File: config.mk
export PLATFORM = asap7
export DESIGN_NAME = arb_rr
export DESIGN_NICKNAME = d
export VERILOG_FILES = /design/src/rtl/arb_rr.sv
export SDC_FILE = /design/constraint.sdc
export NUM_CORES = 1
export LEC_CHECK = 0
export BUFFER_PORTS_ARGS = -buffer_cell BUFx2_ASAP7_75t_R
export CORE_MARGIN = 1
export CORE_UTILIZATION = 30
export CORNER = TC
export DETAILED_ROUTE_END_ITERATION = 6
export GPL_TIMING_DRIVEN = 0
export PLACE_DENSITY = 0.59
export RECOVER_POWER = 25
export SYNTH_ARGS = -nofsm -noshare
export SYNTH_HDL_FRONTEND = slang
export SYNTH_SLANG_ARGS = --single-unit
File: constraint.sdc
# times in ps, capacitances in fF
create_clock -name clk -period 663 [get_ports clk]
set_input_delay 132.6 -clock clk [delete_from_list [all_inputs] [get_ports clk]]
set_output_delay 132.6 -clock clk [all_outputs]
set_load 10 [all_outputs]
File: src/rtl/arb_rr.sv
// Round-robin arbiter with registered one-hot grant and a hold limit that
// forces rotation away from a long-running holder when others are waiting.
module arb_rr #(
  parameter int N        = 4,
  parameter int MAX_HOLD = 8,
  parameter int IDW      = $clog2(N)
) (
  input  logic           clk,
  input  logic           reset,
  input  logic [N-1:0]   req,
  output logic [N-1:0]   grant,
  output logic [IDW-1:0] grant_id,
  output logic           grant_valid
);

  localparam logic [7:0] MAX_HOLD_L = 8'(MAX_HOLD);

  logic [N-1:0]   grant_q, grant_d;
  logic [IDW-1:0] grant_id_q, grant_id_d;
  logic           grant_valid_q, grant_valid_d;
  logic [IDW-1:0] ptr_q, ptr_d;
  logic [7:0]     hold_cnt_q, hold_cnt_d;

  logic [N-1:0]   others;
  logic           keep;
  logic           found;
  logic [IDW-1:0] pick;
  int             idx;

  always_comb begin
    grant_d       = grant_q;
    grant_id_d    = grant_id_q;
    grant_valid_d = grant_valid_q;
    ptr_d         = ptr_q;
    hold_cnt_d    = hold_cnt_q;
    found         = 1'b0;
    pick          = '0;
    idx           = 0;

    // grant_q is one-hot on the holder, so masking it leaves the waiters.
    others = req & ~grant_q;
    keep   = grant_valid_q && (|(req & grant_q)) &&
             ((MAX_HOLD == 0) || (hold_cnt_q < MAX_HOLD_L) || (others == '0));

    // ptr holds the current holder, so scanning from ptr+1 naturally
    // visits a preempted holder last.
    for (int k = 1; k <= N; k++) begin
      idx = (int'(ptr_q) + k) % N;
      if (!found && req[idx[IDW-1:0]]) begin
        found = 1'b1;
        pick  = idx[IDW-1:0];
      end
    end

    if (keep) begin
      if (hold_cnt_q != 8'hFF) hold_cnt_d = hold_cnt_q + 8'd1;
    end else if (found) begin
      grant_d       = N'(1) << pick;
      grant_id_d    = pick;
      grant_valid_d = 1'b1;
      ptr_d         = pick;
      hold_cnt_d    = 8'd1;
    end else begin
      grant_d       = '0;
      grant_id_d    = '0;
      grant_valid_d = 1'b0;
      hold_cnt_d    = 8'd0;
    end
  end

  always_ff @(posedge clk) begin
    if (reset) begin
      grant_q       <= '0;
      grant_id_q    <= '0;
      grant_valid_q <= 1'b0;
      ptr_q         <= IDW'(N - 1);
      hold_cnt_q    <= 8'd0;
    end else begin
      grant_q       <= grant_d;
      grant_id_q    <= grant_id_d;
      grant_valid_q <= grant_valid_d;
      ptr_q         <= ptr_d;
      hold_cnt_q    <= hold_cnt_d;
    end
  end

  assign grant       = grant_q;
  assign grant_id    = grant_id_q;
  assign grant_valid = grant_valid_q;

endmodule
Word level (Yosys, flattened, before mapping)
Cells that the tools add are included.
Widths: inputs -> output; s select.

word-level totals
  output and inout port bits = 7
  logic and storage cells = 56
  input bits = 6
  register bits = 17

operators by class
  mux-type cells = 22
  shift operators = 1
  reduce and logical (&&, ||, !) cells = 12
  eq/ne operators = 2
  add/sub/neg operators = 5
  $lt $le $gt $ge = 5
  bitwise logic cells = 4

operators with widths
  cell                 count
  $mux 8               2
  $lt 2x3->1 const B   4
  $mux 1               10
  $mux 2               5
  $add 8x1->8 const B  1
  $and 4x4->4          2
  $bmux 1 s2           4
  $lt 8x4->1 const B   1
  $ne 8x8->1 const B   1
  $logic_and 1x1->1    5
  $add 2x1->2 const B  2
  $add 2x2->2 const B  2
  $logic_not 4->1      1
  $mux 4               1
  $not 4->4            1
  $reduce_or 4->1      1
  $shl 1x2->4 const A  1
  $logic_not 1->1      3
  $ne 2x1->1 const B   1
  $reduce_and 2->1     1
  $logic_or 1x1->1     1
  $not 1->1            1

Depth between registers and ports, before layout
Gate-level depths: netlist of the first run.

  depth in word-level cells = 15
  depth in mapped cells = 7
  mapped depth without buffers = 5

Worst setup path after synthesis of the first run
No wires, ideal clock.

  path type = input to register
  from = in req[0]
  to = reg hold_cnt_q[1]
  path buffers = 1
  library setup time = 20.1 ps
  required time = 642.9 ps
  slack = 351.2 ps
  cell stages on the path = 6
  data arrival time = 291.6 ps
  path through = AO22x1 > AO221x1 > AO221x1 > BUFx6f > NOR2x1 > OA211x2

between the ends
  longest elaborated chain between the ends = 5
  elaborated cells on any way between the ends = 9
  those cells by class = eq/ne: 1; mux: 1; bitwise: 2; reduce/logical: 5

ends and longest elaborated chain
  item                                                   line    RTL
  start, declared                                        10      input logic [N-1:0] req,
  $and 4x4->4, on equally long branches                  42, 41
  $reduce_or 4->1 or $logic_not 4->1 (tied branches)     42, 43
  $logic_and 1x1->1 or $logic_or 1x1->1 (tied branches)  42, 43
  $logic_and 1x1->1 (*)                                  42      keep = grant_valid_q && (|(req & grant_q)) &&
  $ne 2x1->1 (no source line) or $mux 8 (tied branches)  --
  end signal, assigned                                   83      hold_cnt_q <= hold_cnt_d;
  end, declared                                          22      logic [7:0] hold_cnt_q, hold_cnt_d;

Every way passes the cells marked *; elsewhere a longest branch is shown, timed or not.
A chain may end at the register's enable or synchronous reset.

Final worst setup path of the first run
  from = in req[3]
  to = reg hold_cnt_q[2]

Same word-level chain as after synthesis.

==> results of run 1 <==
[area by class of cell]
cell class / instances / area (um^2)
fillers: 200 / 24.77
multi-input cells: 65 / 6.998
flip-flops and latches: 17 / 4.957
well taps: 46 / 1.341
repair buffers: 12 / 0.8748
inverters: 15 / 0.6561
clock buffers: 4 / 0.4228
plain buffers: 2 / 0.2187
[flip-flops by register name, summed over array words and instances (netlist names)]
| register | count |
|---|---|
| ptr_q | 2 |
| grant_id | 2 |
| grant_valid | 1 |
| hold_cnt_q | 8 |
| grant | 4 |
[worst max-delay path: cells and delay by family]
kind	cells	cell delay, ps
AO/OA/AOI/OAI	3	88
AND/OR/NAND/NOR	2	65
buffers and inverters	2	55
[synthesized netlist by cell type]
| cell type | number |
|---|---|
| DFFHQNx1 | 17 |
| INVx1 | 15 |
| NAND2x1 | 9 |
| AND2x2 | 7 |
| OA21x2 | 7 |
| OR3x1 | 7 |
| AO32x1 | 4 |
| AND3x1 | 3 |
| AO21x1 | 3 |
| NOR2x1 | 3 |
| OAI21x1 | 3 |
| AO221x1 | 2 |
| AO22x1 | 2 |
| AOI22x1 | 2 |
| BUFx6f | 2 |
| OA211x2 | 2 |
| OR2x2 | 2 |
| AND3x2 | 1 |
| AND5x2 | 1 |
| AO221x2 | 1 |
| AO33x2 | 1 |
| AOI211x1 | 1 |
| AOI21x1 | 1 |
| NOR3x1 | 1 |
| OR4x1 | 1 |
| XNOR2x2 | 1 |
[power by group]
group	leakage [nW]	total, mW	switching (mW)	internal, mW
clock	0.512	0.0207	0.00973	0.0110
combinational	8.26	0.0213	0.0131	0.00816
sequential	3.79	0.0355	0.00195	0.0336
total	12.6	0.0775	0.0248	0.0527
[worst max path at each step]
| stage | slack (ps) | cells past startpoint | end | start |
|---|---|---|---|---|
| after floorplan | 351 | 6 | hold_cnt_q[1] | req[0] |
| after global placement | 312 | 7 | hold_cnt_q[2] | req[3] |
| after detailed placement | 311 | 7 | hold_cnt_q[1] | req[3] |
| after CTS | 362 | 2 | grant[0] | grant[0] |
| after global routing | 343 | 7 | hold_cnt_q[4] | req[3] |
| final | 353 | 7 | hold_cnt_q[2] | req[3] |
[metal layers]
metal / track usage / vias to the layer above / routed length, um
M7: 0 / - / 0
M6: 0 / 0 / 0
M5: 0.01260 / 0 / 3
M4: 0.01315 / 4 / 13
M3: 0.06481 / 40 / 96
M2: 0.09961 / 485 / 104
M1: - / 381 / -
[cells by family (layout without fill, tap and decap cells)]
| kind of cell | count (synthesis) | count (layout) |
|---|---|---|
| xor gates and xnor gates | 1 | 1 |
| AOI/OAI and AO/OA | 29 | 29 |
| and+or+nand+nor | 35 | 35 |
| DFF | 17 | 17 |
| buffers and inverters | 17 | 33 |
==> key figures, run 1 <==
Worst setup path
  – Worst r2r src: hold_cnt_q[7]
  – R2R cell count: 6
  – Worst EP required: 696 ps
  – WP data arrival: 343 ps
  – Crit Path Max Fanout: 10
  – Setup crit end kind: register
  – Largest stage delay, worst path: 33 ps
  – CP Cell Sequence: BUFx2 -> AO22x1 -> AO221x1 -> AO221x1 -> BUFx2 -> NOR2x1 -> AND3x1
  – WS Path Type: in -> reg
  – R2r setup slk: 389 ps
  – R2R Path End: grant[0]
  – CP startpoint kind: input port
  – Worst-path cell with the longest stage delay: NOR2x1

Min path
  – Hold crit path type: reg -> reg
  – Hold Crit Start: grant_id[0]
  – Worst min-delay path endpoint: grant_id[0]
  – Cells on Worst Hold Path: 1

STA
  – Slew margin rel.: 0.8231
  – Hold Vio Cnt, Final: 0
  – Final worst setup slack: 352.8 ps
  – Worst-margin pin slew: 56.60 ps
  – Final setup viols: 0
  – Setup TNS: 0 ps
  – RSZ-0062 raised after global routing: false
  – Slew Viols, Final: 0
  – FMAX: 3223 MHz
  – Skew final: 4.079 ps
  – Min cycle time layout: 310.2 ps
  – Hold_ws: 59.28 ps
  – Final period util: 0.4679

Cells and area
  – Final Util: 0.3844
  – Synth-to-layout area growth: 19.89%
  – Non-filler instance count after layout: 161
  – Post-Layout Inst Area: 15.47 um^2
  – Share of cells above drive strength 1: 0.3565
  – Most frequent cells in the layout: DFFHQNx1 (17), BUFx2 (16), INVx1 (15)
  – Nets: 122
  – Commonest non-fill, non-tap cell in the layout: DFFHQNx1
  – Antenna diode count: 0

Synth
  – Post-synthesis xor/xnor area fraction: 0.01243
  – Main combinational cell family by area after synthesis: compound AO/OA/AOI/OAI gates
  – Compound-cell area share of the yosys netlist: 0.2689
  – Post-synth top area cell: DFFHQNx1
  – Mapped Area: 12.90 um^2
  – Adder-cell share of the synthesized area: 0
  – Warnings from Yosys: 1
  – Avg Inst Size Synth: 0.1303 um^2
  – Post-synthesis simple-gate area fraction: 0.2610
  – Post-Syn Nets: 105
  – Post-Syn Instances: 99
  – Synth top area share: 0.3842
  – Post-synthesis sequential area ratio: 0.3842
  – Area contributors post-synth: DFFHQNx1 (38%), NAND2x1 (6.1%), OA21x2 (5.5%), INVx1 (5.1%), AND2x2 (4.7%)
  – Yosys cell types: 26
  – Register bit total from synthesis: 17

Floorplanning
  – Site Rows: 23
  – Core Region: 40.24 um^2
  – Initial Utilization: 0.3206
  – Die area: 73.24 um^2
  – Die Width: 8.558 um
  – Die span in y: 8.558 um
  – # IOs: 13

CTS
  – TritonCTS Buffers: 3
  – Post-CTS Setup Bufs: 0
  – Post-CTS sizing: 0
  – Clock buffer depth: 2
  – H-tree Lvls: 1
  – Clk root buf: BUFx2
  – CTS tree: built
  – CTS Hold Bufs: 0
  – Clock Sinks: 17
  – CTS clk-pin slew, worst paths: 29 ps
  – Worst-Skew Late Latency: 45 ps

Placed design
  – HPWL Detailed: 168.6 um
  – Port buffer count: 12
  – Placed Cells incl. Taps: 157
  – Placed cell area: 15.12 um^2
  – GP Congestion: 0.4992
  – Placement Setup Slack: 311.5 ps

Route
  – Antenna-violating nets left: 0
  – # DRC: 0
  – Final wirelength: 218 um
  – Drt wl/cell: 1.354 um
  – Drt pass-1 iters: 2
  – Drt first-iter violations: 29
  – Vias per cell: 5.652
  – Total number of vias: 910

Pwr
  – Power consumption: 77.53 uW
  – Pwr per Cell Area: 5012 nW/um^2
  – VDD IR max: 0.001248 V
  – Leak: 12.56 nW

Global route
  – Vias in the first global route: 856
  – Tot GR Track Use: 0.03882
  – Largest net degree at the start of global routing: 11
  – Global-route wire length before repair: 380 um
  – GRT Residual Overflow: 0

Outcome
  – Status: finished clean

Flow run
  – Max_cap viols: 0
No activity file was read; power rests on OpenSTA's default activity.
==> run 2: changes to the inputs <==
- clock period: 663 -> 305 ps (I/O delays scaled with it)
==> run 2 against run 1 <==
Effect of this change: flip-flop and latch count unchanged; sequential power up 120%; combinational power up 120%; routed wire length down 0.46%; die area unchanged; core utilization up 0.18 points; highest routed layer unchanged.
==> key figures, run 2 (synthesis gave the netlist of run 1 again) <==
Outcome
  – Status: finished clean

STA
  – Slew margin rel.: 0.8231
  – Hold Vio Cnt, Final: 0
  – Final period util: 0.8516
  – Setup TNS: 0 ps
  – Skew final: 4.079 ps
  – FMAX: 3850 MHz
  – RSZ-0062 raised after global routing: false
  – Final setup viols: 0
  – Worst-margin pin slew: 56.60 ps
  – Final worst setup slack: 45.26 ps
  – Slew Viols, Final: 0
  – Min cycle time layout: 259.7 ps

Global route
  – Global-route wire length before repair: 380 um
  – Global Route M2 Usage: 0.09961
  – Tot GR Track Use: 0.03882
  – Largest net degree at the start of global routing: 11
  – GRT Max-Usage Layer: M2
  – GRT Residual Overflow: 0
  – Grt M3 use: 0.06481
  – Vias in the first global route: 856
  – M4 Use GR: 0.01315

Cells and area
  – Biggest register: hold_cnt_q
  – Synth-to-layout area growth: 20.45%
  – Nets: 122
  – Fill cells: 198
  – Most frequent cells in the layout: DFFHQNx1 (17), INVx1 (15), BUFx2 (15)
  – Share of cells above drive strength 1: 0.3565
  – Post-Layout Inst Area: 15.54 um^2
  – Commonest non-fill, non-tap cell in the layout: DFFHQNx1
  – Antenna diode count: 0
  – Final Util: 0.3862
  – Max FFs per register: 8

Pwr
  – Sw frac: 0.3193
  – Combinational power share: 0.278
  – Power consumption: 169.3 uW
  – Pint: 115.2 uW
  – Pwr per Cell Area: 10890 nW/um^2
  – Sequential share of power: 0.456
  – Leak: 12.79 nW
  – VDD IR max: 0.002720 V
  – P_sw: 54.05 uW
  – Clock power frac: 0.266

Placed design
  – Port buffer count: 12
  – HPWL Detailed: 168.6 um
  – Placed cell area: 15.12 um^2
  – GP Congestion: 0.4992
  – Placement Setup Slack: 25.07 ps

Worst setup path
  – Worst EP required: 337 ps
  – Critical path depth in cells: 6
  – R2R cell count: 6
  – CP startpoint kind: register
  – Crit Path Max Fanout: 10
  – WS Path Type: reg -> reg
  – WP data arrival: 292 ps
  – Setup crit end kind: register
  – CP Cell Sequence: AND5x2 -> INVx1 -> AO221x1 -> BUFx6f -> AND3x2 -> AO33x2
  – Crit-path leading delay family: simple AND/OR/NAND/NOR gates
  – Largest stage delay, worst path: 76 ps
  – Worst-path cell with the longest stage delay: DFFHQNx1
  – CP bufs+invs: 2

CTS
  – TritonCTS Buffers: 3
  – H-tree Lvls: 1
  – Clk root buf: BUFx2
  – Clock buffer depth: 2
  – CTS clk-pin slew, worst paths: 32 ps
  – Worst-Skew Late Latency: 45 ps
  – Post-CTS Setup Bufs: 0
  – CTS Hold Bufs: 0
  – CTS tree: built
  – Post-CTS sizing: 0
  – Clock Sinks: 17

Floorplanning
  – # IOs: 13
  – Die area: 73.24 um^2
  – Initial Utilization: 0.3206
  – Die Width: 8.558 um
  – Core Region: 40.24 um^2
  – Die span in y: 8.558 um
  – Site Rows: 23

Flow run
  – Max_cap viols: 0

Min path
  – Cells on Worst Hold Path: 2
  – Hold crit path type: in -> reg

Route
  – Final wirelength: 217 um
  – Drt wl/cell: 1.348 um
  – # DRC: 0
  – Antenna-violating nets left: 0
  – Total number of vias: 906
  – Drt first-iter violations: 29
  – Drt pass-1 iters: 2
  – Vias per cell: 5.627
## run 2: cell types whose count changed in the layout (fill, tap and decap cells not counted)
cell	delta
BUFx2	-1
BUFx6f	+1
## run 2: path summary, 6_finish.rpt
check / from / endpoint / slack (ps)
worst max-delay path: hold_cnt_q[7] / grant[0] / 45
worst min-delay path: reset / grant_id[0] / 31
worst max register to register: hold_cnt_q[7] / grant[0] / 45
worst min register to register: grant_id[0] / grant_id[0] / 59
## run 2: stage by stage
stage	instances	hold slack [ps]
6_report	161	31.22
3_3_place_gp	157	60.42
2_1_floorplan	99	55.75
5_1_grt	161	31.07
3_5_place_dp	157	59.81
4_1_cts	161	30.33
## run 2: routing by layer
layer | part of all wire | wire, um | vias up
M4 | 0.060 | 13 | 4
M2 | 0.48 | 104 | 481
M6 | 0 | 0 | 0
M5 | 0.014 | 3 | 0
M3 | 0.44 | 95 | 40
M1 | - | - | 381
M7 | 0 | 0 | -
## run 2: cell type report
| type | count | area (um^2) | share of cell area |
|---|---|---|---|
| Tap cell | 46 | 1.341 | 0.08630 |
| Sequential cell | 17 | 4.957 | 0.3189 |
| Inverter | 15 | 0.6561 | 0.04221 |
| Clock buffer | 4 | 0.4228 | 0.02720 |
| Timing Repair Buffer | 12 | 0.8748 | 0.05629 |
| Multi-Input combinational cell | 65 | 6.998 | 0.4503 |
| Buffer | 2 | 0.2916 | 0.01876 |
## run 2: power groups by stage
| stage | clock network [mW] | registers [mW] | logic, mW |
|---|---|---|---|
| after floorplan | 0 | 0.0796 | 0.0385 |
| after global placement | 0 | 0.0802 | 0.0471 |
| after detailed placement | 0 | 0.0802 | 0.0471 |
| after CTS | 0.0458 | 0.0773 | 0.0474 |
| after global routing | 0.0473 | 0.0777 | 0.0492 |
| final | 0.0450 | 0.0772 | 0.0471 |
==> run 3: changes to the inputs <==
- CELL_PAD_IN_SITES_DETAIL_PLACEMENT: not set -> 1
- CELL_PAD_IN_SITES_GLOBAL_PLACEMENT: not set -> 2
- PLACE_DENSITY: 0.59 -> 0.77
==> run 3 against run 2 <==
Effect of this change: first-iteration DRC count down 21%; flip-flop and latch count unchanged; cell count unchanged; combinational power about the same; maximum frequency down 1.1%; clock power up 0.9%; non-clock buffer count unchanged; largest cell class unchanged.
==> key figures, run 3 (synthesis gave the netlist of run 1 again) <==
Cells and area
  – Synth-to-layout area growth: 20.45%
  – Nets: 122
  – Max FFs per register: 8
  – Fill cells: 259
  – Post-Layout Inst Area: 15.54 um^2
  – Non-filler instance count after layout: 161
  – Most frequent cells in the layout: DFFHQNx1 (17), INVx1 (15), BUFx2 (15)
  – Share of cells above drive strength 1: 0.3565
  – Final Util: 0.3862
  – Commonest non-fill, non-tap cell in the layout: DFFHQNx1
  – Biggest register: hold_cnt_q
  – Antenna diode count: 0

Floorplanning
  – Die area: 73.24 um^2
  – Initial Utilization: 0.3206
  – Site Rows: 23
  – Die span in y: 8.558 um
  – Die Width: 8.558 um
  – # IOs: 13
  – Core Region: 40.24 um^2

Placed design
  – HPWL Detailed: 191.6 um
  – Port buffer count: 12
  – Placement Setup Slack: 21.76 ps
  – Placed cell area: 15.12 um^2
  – GP Congestion: 0.5317
  – Placed Cells incl. Taps: 157

CTS
  – CTS Hold Bufs: 0
  – TritonCTS Buffers: 3
  – CTS clk-pin slew, worst paths: 32 ps
  – Post-CTS Setup Bufs: 0
  – H-tree Lvls: 1
  – Clock Sinks: 17
  – Worst-Skew Late Latency: 45 ps
  – Post-CTS sizing: 0
  – Clk root buf: BUFx2
  – Clock buffer depth: 2
  – CTS tree: built

Pwr
  – Sw frac: 0.3215
  – P_sw: 54.61 uW
  – Pint: 115.2 uW
  – Leak: 12.79 nW
  – VDD IR max: 0.002267 V
  – Combinational power share: 0.278
  – Sequential share of power: 0.455
  – Pwr per Cell Area: 10930 nW/um^2
  – Clock power frac: 0.267

STA
  – Setup TNS: 0 ps
  – Slew margin rel.: 0.8203
  – Final worst setup slack: 42.34 ps
  – Slew Viols, Final: 0
  – Min cycle time layout: 262.7 ps
  – Hold Vio Cnt, Final: 0
  – Skew final: 3.635 ps
  – Final setup viols: 0
  – RSZ-0062 raised after global routing: false
  – Worst-margin pin slew: 57.50 ps
  – Final period util: 0.8612
  – FMAX: 3807 MHz

Min path
  – Hold crit path type: in -> reg

Route
  – Vias per cell: 5.665
  – Antenna-violating nets left: 0
  – Drt pass-1 iters: 2
  – Drt wl/cell: 1.472 um
  – Total number of vias: 912
  – Final wirelength: 237 um
  – # DRC: 0
  – Drt first-iter violations: 23

Worst setup path
  – Setup crit end kind: register
  – Worst r2r src: hold_cnt_q[7]
  – R2r setup slk: 42 ps
  – R2R cell count: 6
  – Crit Path Max Fanout: 10
  – WS Path Type: reg -> reg
  – CP startpoint kind: register
  – Worst setup path end: hold_cnt_q[1]
  – CP startpoint: hold_cnt_q[7]
  – Worst EP required: 339 ps
  – R2R Path End: hold_cnt_q[1]
  – WP data arrival: 296 ps

Global route
  – Tot GR Track Use: 0.04042
  – GRT Residual Overflow: 0
  – Largest net degree at the start of global routing: 11
  – Global-route wire length before repair: 394 um
  – Vias in the first global route: 900

Outcome
  – Status: finished clean

Flow run
  – Max_cap viols: 0
-- run 3: cell counts in the layout (fill, tap and decap cells not counted) --
No cell type changed its count.
-- run 3: through the flow --
stage                     total power [mW]  hold slack [ps]
after floorplan                     0.1181            55.75
after global placement              0.1273            58.47
after detailed placement            0.1277            59.12
after CTS                           0.1707            29.13
after global routing                0.1741            29.02
final                               0.1699            29.74
-- run 3: how the worst min path moves through the flow --
| stage | endpoint | cells past startpoint | start | slack, ps |
|---|---|---|---|---|
| 3_3_place_gp | grant_id[0] | 1 | grant_id[0] | 58 |
| 3_5_place_dp | grant_id[0] | 1 | grant_id[0] | 59 |
| 5_1_grt | grant_id[0] | 2 | reset | 29 |
| 4_1_cts | grant_id[0] | 2 | reset | 29 |
| 2_1_floorplan | grant_id[0] | 1 | grant_id[0] | 56 |
| 6_report | grant_id[0] | 2 | reset | 30 |
-- run 3: routing by layer --
metal,wire length (um),vias up,GRT usage
M6,0,0,0
M5,6,0,0.01604
M3,110,35,0.07534
M2,106,488,0.09387
M4,13,8,0.01151
M1,-,381,-
M7,0,-,0
-- run 3: power groups by stage --
stage	clock, mW	sequential, mW	combinational, mW
2_1_floorplan	0	0.0796	0.0385
3_3_place_gp	0	0.0801	0.0472
3_5_place_dp	0	0.0802	0.0474
4_1_cts	0.0458	0.0773	0.0476
5_1_grt	0.0472	0.0777	0.0492
6_report	0.0454	0.0774	0.0472
-- run 3: cell type report --
type                    instances  area [um^2]  share of cell area
multi-input cells              65        6.998              0.4503
plain buffers                   2       0.2916             0.01876
repair buffers                 12       0.8748             0.05629
clock buffers                   4       0.4228             0.02720
well taps                      46        1.341             0.08630
inverters                      15       0.6561             0.04221
flip-flops and latches         17        4.957              0.3189
-- run 3: worst max-delay path: stages (launching register included) --
cell      delay, ps
DFFHQNx1         78
AND5x2           46
INVx1             8
AO221x1          33
BUFx6f           23
NOR2x1           28
OA211x2          32
